<file path="config.mk">
export PLATFORM = ihp-sg13g2
export DESIGN_NAME = clock_period_meter
export DESIGN_NICKNAME = d
export VERILOG_FILES = /design/src/rtl/clk_meas_pkg.sv /design/src/rtl/sync_edge_detect.sv /design/src/rtl/clock_period_meter.sv
export SDC_FILE = /design/constraint.sdc
export NUM_CORES = 1
export LEC_CHECK = 0
export BUFFER_PORTS_ARGS = -buffer_cell sg13g2_buf_2
export CORE_MARGIN = 35
export CORE_UTILIZATION = 45
export DETAILED_ROUTE_END_ITERATION = 16
export PLACE_DENSITY = 0.77
export SLEW_MARGIN = 0
export SYNTH_ARGS = -nofsm -noshare
export SYNTH_HDL_FRONTEND = slang
export SYNTH_HIERARCHICAL = 1
export SYNTH_SLANG_ARGS = --single-unit
</file>
<file path="constraint.sdc">
create_clock -name in_clk -period 1.69 [get_ports in_clk]
set_input_delay 0.2535 -clock in_clk [delete_from_list [all_inputs] [get_ports in_clk]]
set_output_delay 0.2535 -clock in_clk [all_outputs]
set_load 0.02 [all_outputs]
</file>
<file path="src/rtl/clk_meas_pkg.sv">
// Shared types and constants for the clock period meter.
package clk_meas_pkg;

    localparam int unsigned CNT_W = 32;

    localparam logic [CNT_W-1:0] TIMEOUT_CNT_DEFAULT = 32'd200_000_000;

    typedef enum logic {
        ST_IDLE,
        ST_MEASURE
    } state_e;

endpackage

</file>
<file path="src/rtl/sync_edge_detect.sv">
// Multi-flop synchronizer for an asynchronous input plus rise/fall detection
// against a one-cycle delayed copy of the synchronized value.
module sync_edge_detect #(
    parameter int unsigned SYNC_STAGES = 2
) (
    input  logic in_clk,
    input  logic async_nreset,
    input  logic sig_i,
    output logic rise_o,
    output logic fall_o
);

    logic [SYNC_STAGES-1:0] sync_q;
    logic                   s_d_q;
    logic                   s;

    assign s = sync_q[SYNC_STAGES-1];

    always_ff @(posedge in_clk or negedge async_nreset) begin
        if (!async_nreset) begin
            sync_q <= '0;
            s_d_q  <= 1'b0;
        end else begin
            sync_q <= {sync_q[SYNC_STAGES-2:0], sig_i};
            s_d_q  <= s;
        end
    end

    // No debounce: a single synchronized sample is a full edge.
    assign rise_o = s & ~s_d_q;
    assign fall_o = ~s & s_d_q;

endmodule

</file>
<file path="src/rtl/clock_period_meter.sv">
// Measures period and high time of a slow asynchronous square wave in in_clk
// cycles, strobing each result, and flags a stalled input with a timeout.
module clock_period_meter
    import clk_meas_pkg::*;
#(
    parameter int unsigned      SYNC_STAGES = 2,
    parameter logic [CNT_W-1:0] TIMEOUT_CNT = TIMEOUT_CNT_DEFAULT
) (
    input  logic             in_clk,
    input  logic             async_nreset,
    input  logic             sig_in,
    output logic [CNT_W-1:0] meas_period,
    output logic [CNT_W-1:0] meas_high,
    output logic             meas_valid,
    output logic             timeout
);

    logic rise;
    logic fall;

    state_e           state_q, state_d;
    logic [CNT_W-1:0] cnt_q, cnt_d;
    logic [CNT_W-1:0] high_cnt_q, high_cnt_d;
    logic [CNT_W-1:0] meas_period_q, meas_period_d;
    logic [CNT_W-1:0] meas_high_q, meas_high_d;
    logic             meas_valid_q, meas_valid_d;
    logic             timeout_q, timeout_d;

    sync_edge_detect #(
        .SYNC_STAGES (SYNC_STAGES)
    ) u_sync_edge_detect (
        .in_clk       (in_clk),
        .async_nreset (async_nreset),
        .sig_i        (sig_in),
        .rise_o       (rise),
        .fall_o       (fall)
    );

    always_comb begin
        state_d       = state_q;
        cnt_d         = cnt_q;
        high_cnt_d    = high_cnt_q;
        meas_period_d = meas_period_q;
        meas_high_d   = meas_high_q;
        meas_valid_d  = 1'b0;
        timeout_d     = timeout_q;

        unique case (state_q)
            ST_IDLE: begin
                cnt_d = '0;
                // First edge only opens the window; there is nothing to report yet.
                if (rise) begin
                    state_d   = ST_MEASURE;
                    cnt_d     = CNT_W'(1);
                    timeout_d = 1'b0;
                end
            end
            ST_MEASURE: begin
                cnt_d = cnt_q + CNT_W'(1);
                if (fall) begin
                    high_cnt_d = cnt_q;
                end
                // A rise on the timeout cycle still counts as a valid period.
                if (rise) begin
                    cnt_d         = CNT_W'(1);
                    meas_period_d = cnt_q;
                    meas_high_d   = high_cnt_q;
                    meas_valid_d  = 1'b1;
                end else if (cnt_q == TIMEOUT_CNT) begin
                    state_d       = ST_IDLE;
                    cnt_d         = '0;
                    meas_period_d = '0;
                    meas_high_d   = '0;
                    timeout_d     = 1'b1;
                end
            end
        endcase
    end

    always_ff @(posedge in_clk or negedge async_nreset) begin
        if (!async_nreset) begin
            state_q       <= ST_IDLE;
            cnt_q         <= '0;
            high_cnt_q    <= '0;
            meas_period_q <= '0;
            meas_high_q   <= '0;
            meas_valid_q  <= 1'b0;
            timeout_q     <= 1'b0;
        end else begin
            state_q       <= state_d;
            cnt_q         <= cnt_d;
            high_cnt_q    <= high_cnt_d;
            meas_period_q <= meas_period_d;
            meas_high_q   <= meas_high_d;
            meas_valid_q  <= meas_valid_d;
            timeout_q     <= timeout_d;
        end
    end

    assign meas_period = meas_period_q;
    assign meas_high   = meas_high_q;
    assign meas_valid  = meas_valid_q;
    assign timeout     = timeout_q;

endmodule

</file>
<file path="ihp-sg13g2_excerpts/config.mk">
# Excerpt of ihp-sg13g2/config.mk
# A value set with ?= is a default, which the design's own settings replace.
export DONT_USE_CELLS += \
sg13g2_lgcp_1 \
sg13g2_sighold \
sg13g2_slgcp_1 \
sg13g2_dfrbp_2
export IO_PLACER_V ?= Metal2
export IO_PLACER_H ?= Metal3
export CORE_MARGIN ?= 17.5
export PLACE_DENSITY ?= 0.65
export MIN_ROUTING_LAYER    ?= Metal2
export MAX_ROUTING_LAYER    ?= Metal5
</file>
<file path="ihp-sg13g2_excerpts/tech.lef">
# Excerpt of ihp-sg13g2/lef/sg13g2_tech.lef
LAYER Metal2
  TYPE ROUTING ;
  DIRECTION VERTICAL ;
  PITCH 0.48 ;
  WIDTH 0.20 ;
END Metal2
LAYER Metal3
  TYPE ROUTING ;
  DIRECTION HORIZONTAL ;
  PITCH 0.42 ;
  WIDTH 0.20 ;
END Metal3
LAYER Metal4
  TYPE ROUTING ;
  DIRECTION VERTICAL ;
  PITCH 0.48 ;
  WIDTH 0.20 ;
END Metal4
LAYER Metal5
  TYPE ROUTING ;
  DIRECTION HORIZONTAL ;
  PITCH 0.42 ;
  WIDTH 0.20 ;
END Metal5
# Excerpt of ihp-sg13g2/lef/sg13g2_stdcell.lef
SITE CoreSite
  CLASS CORE ;
  SIZE 0.48 BY 3.78 ;
END CoreSite
</file>
<file path="ihp-sg13g2_excerpts/setRC.tcl">
# Excerpt of ihp-sg13g2/setRC.tcl
# Resistance in kohm and capacitance in pF, per um of wire. Final timing uses extracted values instead.
set_layer_rc -layer Metal2 -resistance 2.53519E-03 -capacitance 1.69121E-04
set_layer_rc -layer Metal3 -resistance 1.54329E-03 -capacitance 1.82832E-04
set_layer_rc -layer Metal4 -resistance 6.31424E-04 -capacitance 1.66454E-04
set_layer_rc -layer Metal5 -resistance 6.84051E-04 -capacitance 8.57431E-05
set_wire_rc -signal -resistance 2.07259E-03 -capacitance 1.73072E-04
set_wire_rc -clock -resistance 2.48603E-03 -capacitance 1.44812E-04
</file>
<file path="ihp-sg13g2_excerpts/cells.lib">
/* Parts of the Liberty data used for synthesis and timing (excerpt, values as in the source). It
   holds, for a selection of cell families, the type with the most total area after synthesis of the
   first run. Some cells of the worst setup path after synthesis of the first run are included. Some
   of that path's arcs have their delay table, with only the index points near the path's slews and
   loads. The other tables are samples, cut to their first index points. Other cells, attributes and
   tables are omitted. */
/* ihp-sg13g2/lib/sg13g2_stdcell_typ_1p20V_25C.lib */
library (sg13g2_stdcell_typ_1p20V_25C) {
  delay_model : table_lookup;
  capacitive_load_unit (1,pf);
  leakage_power_unit : "1pW";
  time_unit : "1ns";
  voltage_unit : "1V";
  nom_temperature : 25;
  nom_voltage : 1.2;
  operating_conditions (sg13g2_stdcell_typ_1p20V_25C) {
    process : 1;
    temperature : 25;
    voltage : 1.2;
  }
  power_lut_template (POWER_7x7ds1) {
    variable_1 : input_transition_time;
    variable_2 : total_output_net_capacitance;
  }
  lu_table_template (TIMING_DELAY_7x7ds1) {
    variable_1 : input_net_transition;
    variable_2 : total_output_net_capacitance;
  }
  power_lut_template (passive_POWER_7x1ds1) {
    variable_1 : input_transition_time;
  }
  cell (sg13g2_a21o_1) {
    area : 12.7008;
    cell_leakage_power : 158.296;
    pin (X) {
      direction : "output";
      function : "((A1*A2)+B1)";
      internal_power () {
        related_pin : "B1";
        rise_power (POWER_7x7ds1) {
          index_1 ("0.0186, 0.0966");
          index_2 ("0.001, 0.0234");
          values ( \
            "0.0061412, 0.0065501", \
            "0.00579136, 0.00613839" \
          );
        }
      }
    }
    pin (A1) {
      direction : "input";
      capacitance : 0.00271758;
    }
    pin (A2) {
      direction : "input";
      capacitance : 0.00280734;
    }
    pin (B1) {
      direction : "input";
      capacitance : 0.00263163;
    }
  }
  cell (sg13g2_and2_1) {
    area : 9.072;
    cell_leakage_power : 137.61;
    pin (X) {
      direction : "output";
      function : "(A*B)";
    }
    pin (A) {
      direction : "input";
      capacitance : 0.00254256;
    }
    pin (B) {
      direction : "input";
      capacitance : 0.00253612;
    }
  }
  cell (sg13g2_buf_4) {
    area : 14.5152;
    pin (X) {
      direction : "output";
      function : "A";
      timing () {
        related_pin : "A";
        timing_sense : positive_unate;
        timing_type : combinational;
        cell_fall (TIMING_DELAY_7x7ds1) {
          index_1 ("0.0186, 0.0966");
          index_2 ("0.001, 0.0936");
          values ( \
            "0.0624446, 0.126646", \
            "0.0998451, 0.165055" \
          );
        }
      }
    }
    pin (A) {
      direction : "input";
      capacitance : 0.00370215;
    }
  }
  cell (sg13g2_dfrbpq_1) {
    area : 48.9888;
    cell_leakage_power : 510.516;
    pin (Q) {
      direction : "output";
      function : "IQ";
      timing () {
        related_pin : "CLK";
        timing_sense : non_unate;
        timing_type : rising_edge;
        cell_rise (TIMING_DELAY_7x7ds1) {
          index_1 ("0.0186, 0.0966");
          index_2 ("0.001, 0.0234, 0.039");
          values ( \
            "0.156312, 0.221556, 0.264872", \
            "0.193883, 0.259702, 0.303134" \
          );
        }
      }
    }
    pin (CLK) {
      direction : "input";
      capacitance : 0.00276968;
      internal_power () {
        rise_power (passive_POWER_7x1ds1) {
          index_1 ("0.0186, 0.0966");
          values ( \
            "0.0110468, 0.0106605" \
          );
        }
      }
    }
    pin (D) {
      direction : "input";
      capacitance : 0.00141962;
    }
    pin (RESET_B) {
      direction : "input";
      capacitance : 0.00508666;
    }
    ff (IQ,IQN) {
      clear : "RESET_B'";
      clocked_on : "CLK";
      next_state : "D";
    }
  }
  cell (sg13g2_mux2_1) {
    area : 18.144;
    cell_leakage_power : 246.339;
    pin (X) {
      direction : "output";
      function : "(!S*A0)+(S*A1)";
    }
    pin (A0) {
      direction : "input";
      capacitance : 0.00278055;
    }
    pin (A1) {
      direction : "input";
      capacitance : 0.00288461;
    }
    pin (S) {
      direction : "input";
      capacitance : 0.00505031;
    }
  }
  cell (sg13g2_nor4_2) {
    area : 21.7728;
    pin (Y) {
      direction : "output";
      function : "!(A+B+C+D)";
      timing () {
        related_pin : "A";
        timing_sense : negative_unate;
        timing_type : combinational;
        cell_rise (TIMING_DELAY_7x7ds1) {
          index_1 ("0.0966, 0.174");
          index_2 ("0.001, 0.0468");
          values ( \
            "0.13666, 0.41212", \
            "0.153314, 0.431654" \
          );
        }
      }
    }
    pin (A) {
      direction : "input";
      capacitance : 0.00575888;
    }
    pin (B) {
      direction : "input";
      capacitance : 0.00571716;
    }
    pin (C) {
      direction : "input";
      capacitance : 0.00567206;
    }
    pin (D) {
      direction : "input";
      capacitance : 0.00553397;
    }
  }
  cell (sg13g2_o21ai_1) {
    area : 9.072;
    pin (Y) {
      direction : "output";
      function : "!((A1+A2)*B1)";
      timing () {
        related_pin : "A2";
        timing_sense : negative_unate;
        timing_type : combinational;
        cell_fall (TIMING_DELAY_7x7ds1) {
          index_1 ("0.0966, 0.174");
          index_2 ("0.001, 0.0234");
          values ( \
            "0.0625656, 0.168741", \
            "0.0752713, 0.197652" \
          );
        }
      }
    }
    pin (A1) {
      direction : "input";
      capacitance : 0.00337155;
    }
    pin (A2) {
      direction : "input";
      capacitance : 0.0033406;
    }
    pin (B1) {
      direction : "input";
      capacitance : 0.00320963;
    }
  }
}
</file>
* Use of the excerpt's cells after synthesis of the first run
** Cells by type
- dfrbpq_1 :: count 134, area 6564.5 um2
- a21o_1 :: count 66, area 838.3 um2
- and2_1 :: count 76, area 689.5 um2
- mux2_1 :: count 28, area 508.0 um2
- o21ai_1 :: count 10, area 90.7 um2
- nor4_2 :: count 2, area 43.5 um2
- buf_4 :: count 2, area 29.0 um2
- other types (19) :: count 171, area 1767.2 um2
- total :: count 489, area 10530.8 um2

* Slew, load and delay along the worst setup path after synthesis of the first run
OpenSTA, ideal clock, no wires.
** Launch
- Path type :: register to register
- Clock arrival at the launching flip-flop :: 0.0000 ns
** Arcs
- dfrbpq_1 :: pins CLK -> Q, transitions rise -> rise, slew at the input 0.0000 ns, output load 0.0163 pF, cell delay 0.1918 ns, output arrival 0.1918 ns
- and4_1 :: pins C -> X, transitions rise -> rise, slew at the input 0.0759 ns, output load 0.0027 pF, cell delay 0.1627 ns, output arrival 0.3545 ns
- buf_2 :: pins A -> X, transitions rise -> rise, slew at the input 0.0382 ns, output load 0.0140 pF, cell delay 0.0855 ns, output arrival 0.4400 ns
- nand3_1 :: pins C -> Y, transitions rise -> fall, slew at the input 0.0410 ns, output load 0.0116 pF, cell delay 0.1293 ns, output arrival 0.5694 ns
- nor4_2 :: pins A -> Y, transitions fall -> rise, slew at the input 0.1229 ns, output load 0.0112 pF, cell delay 0.2037 ns, output arrival 0.7730 ns
- o21ai_1 :: pins A2 -> Y, transitions rise -> fall, slew at the input 0.1633 ns, output load 0.0036 pF, cell delay 0.0872 ns, output arrival 0.8602 ns
- buf_4 :: pins A -> X, transitions fall -> fall, slew at the input 0.0513 ns, output load 0.0616 pF, cell delay 0.1204 ns, output arrival 0.9806 ns
- buf_8 :: pins A -> X, transitions fall -> fall, slew at the input 0.0610 ns, output load 0.0276 pF, cell delay 0.0927 ns, output arrival 1.0733 ns
- a21o_1 :: pins A2 -> X, transitions fall -> fall, slew at the input 0.0273 ns, output load 0.0014 pF, cell delay 0.1053 ns, output arrival 1.1786 ns
** At the end point
- Data arrival time :: 1.1786 ns
- Data required time :: 1.5712 ns
- Slack :: 0.3926 ns

==> summary by stage, run 1 <==
Status
The run finished, with violations left. The final reports fail on max-fanout violations.

Cells and area
The total area of multi-input combinational cells is 3453 um2. The number of antenna repair diodes is 0. The storage element area is 6565 um2. Compared with the post-synthesis result, the final layout area differs by 20.62%. The layout has 1,123 filler cells. Once layout is complete, the utilization of the core stands at 0.5645.

For this run, the post-layout net count is 636. In the final layout, the share of cells above drive strength 1 is 0.1947.

Timing
For the pin with the worst max-slew slack, the measured transition is 0.3682 ns. The highest achievable clock rate is 0.6335 GHz. The setup-violating endpoint count in the final report is 0. Setup repair after global routing left no endpoint under its margin.

For the final routed database, the setup TNS stands at 0 ns. The clock period minus final worst setup slack is around 1.6 ns. The number of max-fanout violations in the final report was 1. The post-route fraction of the period consumed by the critical path is 0.9341. The count of pins over their slew limit is 0. The number of failing hold endpoints at the final stage is 0. The worst pin sits at a relative slew slack of 0.8531. Between clock sinks in the finished design, the worst skew comes to 0.009217 ns.

Die
The total die area is between 40,000 and 50,000 um2. The die is around 220 um tall. The number of well-tap cells placed is 0. The I/O pin count is ~70. The initialized floorplan defines 39 standard-cell rows. For this configuration, the core starts out at a cell density of 0.4680. The area inside the core boundary is 22,500 um2. The die is 223.0 um wide.

Clock tree
The CTS tree is built. The total number of H-tree levels is 5. After clock tree synthesis, the clock-pin slew on the worst setup and hold paths is 0.02 ns. Once the clock tree was built, the resizer swapped 0 gates to a different size.

The maximum clock path buffer count is 3. The tree built by TritonCTS fans out to 134 sinks. The count of buffers added by post-CTS timing repair for setup is 0. Clock tree synthesis selected as its root buffer the cell sg13g2_buf_8. Clock tree synthesis inserted a total of 49 buffers. Clock latency on the worst-skew pair, taken at its later pin, is about 0.37 ns.

Synth
The cell count after synthesis came out at 489. The predominant post-synthesis flop cell is sg13g2_dfrbpq_1. The share of the Yosys chip area taken by registers is 0.6234. The number of nets in the synthesized netlist is 492. The largest total area in the synthesized netlist belongs to sg13g2_dfrbpq_1. The number of warning messages in the yosys log is 4.

In this run, synthesis produced a sequential element count of 134. In the synthesized netlist, the cells that appear most often are sg13g2_dfrbpq_1 (134), sg13g2_and2_1 (76), sg13g2_a21o_1 (66). The portion of synthesized cell area occupied by the leading cell type is 0.6234. The cell with the most instances after synthesis is sg13g2_dfrbpq_1.

The distinct cell type count after synthesis is 26. The synthesized area divided by synthesized cell count is 21.54 um2. By area the synthesized netlist is led by sg13g2_dfrbpq_1 (62%), sg13g2_a21o_1 (8.0%), sg13g2_and2_1 (6.5%). In this run the cell area of the synthesized design comes to 10,530 um2.

Detailed routing
The violation count after the first detailed-route iteration is 174. For this block, the via count after detailed routing is 3,965. The first-pass detailed-route iteration total is 4. The routed wire length per instance is 29.93 um.

The routed length on Metal4 is 362 um. The amount of wire on Metal3 after detailed routing is approximately 8600 um. The wire length on Metal2 is a little over 10,000 um. The wire length reported by the detailed router is 19,060 um. For this run, design rule violations remaining after detail routing come to 0. Dividing the detail-routed via count by the number of cells gives 6.224. The post-detailed-route count of antenna-violating nets is 0.

Min path
The path category of the worst min-delay check is register to register.

Placement
The placed wire-length estimate is 13,950 um. The final weighted congestion in routability-driven placement is about 0.51. In this run the tool buffered the top-level ports with 68 buffer cells.

Global route
The maximum number of pins on one net before global-route repair is 17. The initial antenna violation count is 0. The number of global-route vias before repair is 4,242.

In the global route stage, overall resource usage came out at 0.05210. The overflow left after global routing is 0. The first-pass GRT wire length is between 20,000 and 30,000 um.

Worst setup path
The critical path in this run is classified as register to register. STA classifies the critical path endpoint as a register. STA puts the critical path data required time at about 1.9 ns. The largest fanout on the critical path is 8.

The worst setup path is launched from a register. Data on the critical path arrives at its endpoint at 1.82 ns.

Pwr
Summed over all cells, the static leakage comes to 0.7135 uW. The switching power of the nets is 1429 uW. The total power per unit cell area is 700.4 nW/um2.

The largest vdd supply drop is 6.961 mV. Of the total power, the share spent switching nets is 0.1606. The internal power contribution is about 7500 uW. The clock power share is 0.445.

The share of total power dissipated in combinational logic is 0.041. The relative contribution of sequential cells to total power is 0.513.

Run
Max-cap violations in this run came to 0.
-- final timing paths --
kind                                              start                            to  slack (ns)  cells after the start
setup reg to reg                              cnt_q[24]               meas_period[28]        0.11                      7
setup / recovery                              cnt_q[24]               meas_period[28]        0.11                      7
min in group asynchronous                  async_nreset                     cnt_q[13]        0.27                      2
hold reg to reg            u_sync_edge_detect/sync_q[0]  u_sync_edge_detect/sync_q[1]        0.19                      0
hold / removal             u_sync_edge_detect/sync_q[0]  u_sync_edge_detect/sync_q[1]        0.19                      0
max in group asynchronous                  async_nreset                 meas_high[25]        1.06                      3
-- layer usage --
layer | GRT usage | vias up | share of wire
Metal1 | - | 2066 | -
Metal3 | 0.08569 | 50 | 0.45
Metal2 | 0.1268 | 1849 | 0.53
Metal4 | 0 | 0 | 0.019
Metal5 | 0 | - | 0
-- final cells by class --
type / instances / share of cell area
sequential: 134 / 0.5168
multi-input combinational: 308 / 0.2718
timing repair buffer: 135 / 0.08827
clock buffer: 49 / 0.1184
inverter: 5 / 0.002143
clock inverter: 6 / 0.002571
-- placed cells by master (no fill, tap or decap) --
cell                    n
sg13g2_o21ai_1         10
sg13g2_buf_2           73
sg13g2_nor4_2           2
sg13g2_buf_8           33
sg13g2_nor4_1           3
sg13g2_buf_16          16
sg13g2_a21oi_1          2
sg13g2_buf_1           61
sg13g2_or3_1            2
sg13g2_nand2b_1         3
sg13g2_and4_1           5
sg13g2_xor2_1          19
sg13g2_dfrbpq_1       134
sg13g2_nor2_1          30
sg13g2_a221oi_1         2
sg13g2_nand4_1         14
sg13g2_nor2b_1          3
sg13g2_xnor2_1          7
sg13g2_dlygate4sd3_1    1
sg13g2_nand2_1         17
sg13g2_and3_1           2
sg13g2_inv_1           11
sg13g2_a21o_1          66
sg13g2_and2_1          76
sg13g2_mux2_1          28
sg13g2_nand3_1         14
sg13g2_nor3_1           3
-- metrics by stage --
stage                     instance area [um2]  power, uW  setup WS [ns]  cells  hold slack, ns
after detailed placement                11150       4970         0.1257    581          0.1911
after floorplan                         10530       4836         0.3926    489          0.1836
final                                   12700       8897         0.1115    637          0.1944
after CTS                               12700       8940        0.07695    637          0.1969
after global routing                    12700       9137       0.004765    637          0.2022
after global placement                  11150       4958         0.1846    581          0.1866
-- repair_timing --
action,in CTS,in global routing
setup endpoints to repair,0,6
hold buffers,1,0
hold endpoints to repair,1,0
-- cells by family (layout without fill, tap and decap cells) --
| logic type | after synthesis | count (layout) | synth area share |
|---|---|---|---|
| AO/OA/AOI/OAI | 80 | 80 | 0.09269 |
| XOR/XNOR | 26 | 26 | 0.03584 |
| buffers and inverters | 47 | 195 | 0.04876 |
| flip-flops | 134 | 134 | 0.6234 |
| multiplexers | 28 | 28 | 0.04824 |
| AND/OR/NAND/NOR | 174 | 174 | 0.1511 |
-- registers in the layout, indices dropped and copies added (netlist names) --
| name | count |
|---|---|
| timeout | 1 |
| u_sync_edge_detect/sync_q | 2 |
| meas_high | 32 |
| high_cnt_q | 32 |
| u_sync_edge_detect/s_d_q | 1 |
| state_q | 1 |
| meas_valid | 1 |
| cnt_q | 32 |
| meas_period | 32 |
-- critical path, cell delays in order, from the launching register on --
cell and delay [ns]:
sg13g2_dfrbpq_1 0.21, sg13g2_and4_1 0.24, sg13g2_nand3_1 0.18, sg13g2_nor4_2 0.24
sg13g2_o21ai_1 0.13, sg13g2_buf_2 0.15, sg13g2_buf_1 0.16, sg13g2_a21o_1 0.15
-- power by group through the flow --
stage	combinational, uW	clock (uW)	sequential [uW]
2_1_floorplan	222	0	4610
3_3_place_gp	363	0	4590
3_5_place_dp	369	0	4600
4_1_cts	376	3990	4570
5_1_grt	407	4150	4580
6_report	366	3960	4570
Power figures use the tool's default switching activity.
==> run 2, diff against run 1 <==
--- a/config.mk
+++ b/config.mk
@@ -5,8 +5,8 @@
 export SDC_FILE = /design/constraint.sdc
 export NUM_CORES = 1
 export LEC_CHECK = 0
-export BUFFER_PORTS_ARGS = -buffer_cell sg13g2_buf_2
-export CORE_MARGIN = 35
+export BUFFER_PORTS_ARGS = -buffer_cell sg13g2_buf_4
+export CORE_MARGIN = 20
 export CORE_UTILIZATION = 45
 export DETAILED_ROUTE_END_ITERATION = 16
 export PLACE_DENSITY = 0.77
==> summary by stage, run 2 (synthesized netlist as in run 1, its figures left out) <==
Clock tree
The buffer cell driving the clock tree root is sg13g2_buf_8 (unchanged). The later-pin clock latency in the skew report is 0.38 ns (was 0.37 ns). The CTS sink count came to 134 (unchanged). The total number of H-tree levels is 5 (unchanged).

The total CTS buffers is 49 (unchanged). The maximum clock path buffer count came to 3 (unchanged). The clock slew at the register clock pins of the worst setup and hold paths is 0.02 ns (about the same). The CTS tree is built (unchanged).

Timing
Setup repair after global routing missed its margin: no (unchanged). The count of pins over their slew limit is 0 (unchanged). The worst-margin pin slew is 0.3743 ns (was 0.3682 ns).

The post-route fraction of the period consumed by the critical path is 0.9210 (was 0.9341). The number of max-fanout violations in the final report came to 1 (unchanged). The relative slew slack is 0.8507 (was 0.8531). The setup TNS is 0 ns (unchanged). The setup-violating endpoint count in the final report was 0 (unchanged). The largest clock skew in the final design is 0.02356 ns (was 0.009217 ns). The number of failing hold endpoints at the final stage was 0 (unchanged). The highest achievable clock rate is 0.6425 GHz (was 0.6335 GHz).

The clock period minus final worst setup slack is 1.557 ns (was 1.579 ns).

Worst setup path
The arrival time at the worst endpoint is 1.82 ns (about the same). The count of cells along the worst register-to-register path is 7 (unchanged). The endpoint of the worst setup timing path was meas_high[24] (was meas_period[28]).

The critical path capture point type is a register (unchanged). The launch point of the worst path is cnt_q[22] (was cnt_q[24]). The startpoint type of the worst setup path is a register (unchanged). The destination of the worst register-to-register timing path is meas_high[24] (was meas_period[28]). The reg-to-reg setup timing slack is 0.13 ns (was 0.11 ns). The reg-to-reg startpoint was cnt_q[22] (was cnt_q[24]).

The required arrival time at the worst endpoint came to 1.95 ns (was 1.93 ns). The largest fanout on the critical path is 8 (unchanged). The category of the critical setup timing path is register to register (unchanged).

Die
The I/O pin count came to 69 (unchanged). The floorplan row count is 39 (unchanged). The number of well-tap cells placed is 0 (unchanged). The die outline width is 193.0 um (was 223.0 um).

The die boundary height is 193.0 um (was 223.0 um). The area inside the core boundary came to 22,500 um2 (unchanged). The total die area came to 37,240 um2 (was 49,720 um2).

The initial core utilization came to 0.4680 (unchanged).

Global route
The global-route track usage on Metal4 is 0.001451 (was 0). The busiest layer in global routing is Metal2 (unchanged). The overflow left after global routing is 0 (unchanged). The first-pass GRT wire length was 28,970 um (was 29,540 um). The Metal2 layer usage reported by global route is 0.1726 (was 0.1268). The maximum number of pins on one net before global-route repair is 17 (unchanged). The initial antenna violation count was 0 (unchanged). The total global-route track usage came to 0.06826 (was 0.05210). The Metal3 layer usage reported by global route is 0.1065 (was 0.08569). The number of global-route vias before repair was 4,274 (was 4,242).

Status
Failing checks: max-fanout violations (unchanged). Outcome: finished, violations left (unchanged).

Placement
The number of cells in the design after placement was 581 (unchanged). The final weighted congestion in routability-driven placement is 0.5023 (was 0.5126). The count of input and output buffers is 68 (unchanged). The placed wire-length estimate is 13,560 um (was 13,950 um).

Detailed routing
The violation count after the first detailed-route iteration is 202 (was 174). The post-detailed-route DRC marker count is 0 (unchanged). The detailed-route vias per instance is 6.197 (was 6.224).

The total vias in the final route is 3,972 (was 3,965). The post-detailed-route count of antenna-violating nets is 0 (unchanged). The routed wire length per instance is 28.54 um (was 29.93 um). The wire length reported by the detailed router came to 18,290 um (was 19,060 um). The first-pass detailed-route iteration total is 4 (unchanged).

Pwr
The switching power of the nets is 1407 uW (was 1429 uW). The proportion of power drawn by combinational gates is 0.046 (was 0.041). The standby leakage power is 0.6998 uW (was 0.7135 uW). The relative contribution of sequential cells to total power was 0.512 (was 0.513). The clock power share was 0.442 (was 0.445). The total power per unit cell area is 679.3 nW/um2 (was 700.4 nW/um2). The largest vdd supply drop is 9.764 mV (was 6.961 mV). The proportion of total power due to net switching was 0.1578 (was 0.1606). The internal power contribution is 7505 uW (was 7467 uW).

Run
The max-capacitance violation count came to 0 (unchanged).

Cells and area
The signed area change from the synthesized netlist to the final layout is 24.59% (was 20.62%). The share of post-route cells with drive strength above 1 is 0.1919 (was 0.1947). The number of cells in the finished layout apart from fillers is 641 (was 637). The number of antenna repair diodes is 0 (unchanged).

The leading cell type in the layout, fill and taps excluded is sg13g2_dfrbpq_1 (unchanged). The net total in the final layout is 640 (was 636). Most used cells in the layout excluding fill and tap cells: sg13g2_dfrbpq_1 (134), sg13g2_and2_1 (76), sg13g2_buf_4 (70) (was sg13g2_dfrbpq_1 (134), sg13g2_and2_1 (76), sg13g2_buf_2 (73)).

Min path
The path category of the worst min-delay check is register to register (unchanged). The number of instances on the worst hold path is 0 (unchanged).
==> run 2: cell count changes in the layout (fill, tap and decap cells not counted) <==
cell	change
sg13g2_buf_1	+6
sg13g2_buf_2	-72
sg13g2_buf_4	+70
sg13g2_nor4_1	-1
sg13g2_nor4_2	+1
==> run 2: cell type report <==
type	instances	area (um2)
Sequential cell	134	6565
Timing Repair Buffer	139	1528
Fill cell	1099	9382
Clock inverter	6	32.66
Multi-Input combinational cell	308	3464
Clock buffer	49	1504
Inverter	5	27.22
==> run 2: routing by layer <==
metal	wire length, um	up-vias
Metal1	-	2071
Metal2	9915	1845
Metal3	8004	56
Metal4	374	0
Metal5	0	-
==> run 2: repair_timing <==
action,4_1_cts,5_1_grt
setup buffers,0,4
endpoints found under the setup margin,0,59
gates resized for setup,0,1
hold buffers,1,0
endpoints found under the hold margin,1,0
==> run 2: stage by stage <==
step | instance area [um2] | power (uW) | hold slack (ns) | util | worst slack (ns)
4_1_cts | 13080 | 8960 | 0.1998 | 0.5813 | 0.04639
6_report | 13120 | 8912 | 0.1996 | 0.5831 | 0.1335
3_5_place_dp | 11530 | 5006 | 0.1916 | 0.5123 | 0.06213
2_1_floorplan | 10530 | 4836 | 0.1836 | - | 0.3926
3_3_place_gp | 11530 | 4991 | 0.1859 | 0.5123 | 0.1351
5_1_grt | 13120 | 9167 | 0.2031 | 0.5831 | 0.003440
==> run 2: how the worst min path moves through the flow <==
stage / endpoint / start / slack, ns
floorplan: u_sync_edge_detect/sync_q[1] / u_sync_edge_detect/sync_q[0] / 0.18
global placement: u_sync_edge_detect/sync_q[1] / u_sync_edge_detect/sync_q[0] / 0.19
detailed placement: u_sync_edge_detect/sync_q[1] / u_sync_edge_detect/sync_q[0] / 0.19
CTS: u_sync_edge_detect/sync_q[1] / u_sync_edge_detect/sync_q[0] / 0.20
global route: u_sync_edge_detect/sync_q[1] / u_sync_edge_detect/sync_q[0] / 0.20
finish: u_sync_edge_detect/sync_q[1] / u_sync_edge_detect/sync_q[0] / 0.20
==> run 2: critical path, stage by stage, from the launching register on <==
cell and delay, ns:
sg13g2_dfrbpq_1 0.22, sg13g2_and4_1 0.24, sg13g2_nand3_1 0.15, sg13g2_nor4_2 0.22
sg13g2_o21ai_1 0.12, sg13g2_buf_1 0.15, sg13g2_buf_1 0.18, sg13g2_a21o_1 0.15
==> run 2: power groups by stage <==
stage          Sequential, uW  Combinational, uW  Clock [uW]
5_1_grt                  4580                447        4140
3_3_place_gp             4590                397           0
6_report                 4570                406        3940
4_1_cts                  4570                411        3980
3_5_place_dp             4600                406           0
2_1_floorplan            4610                222           0
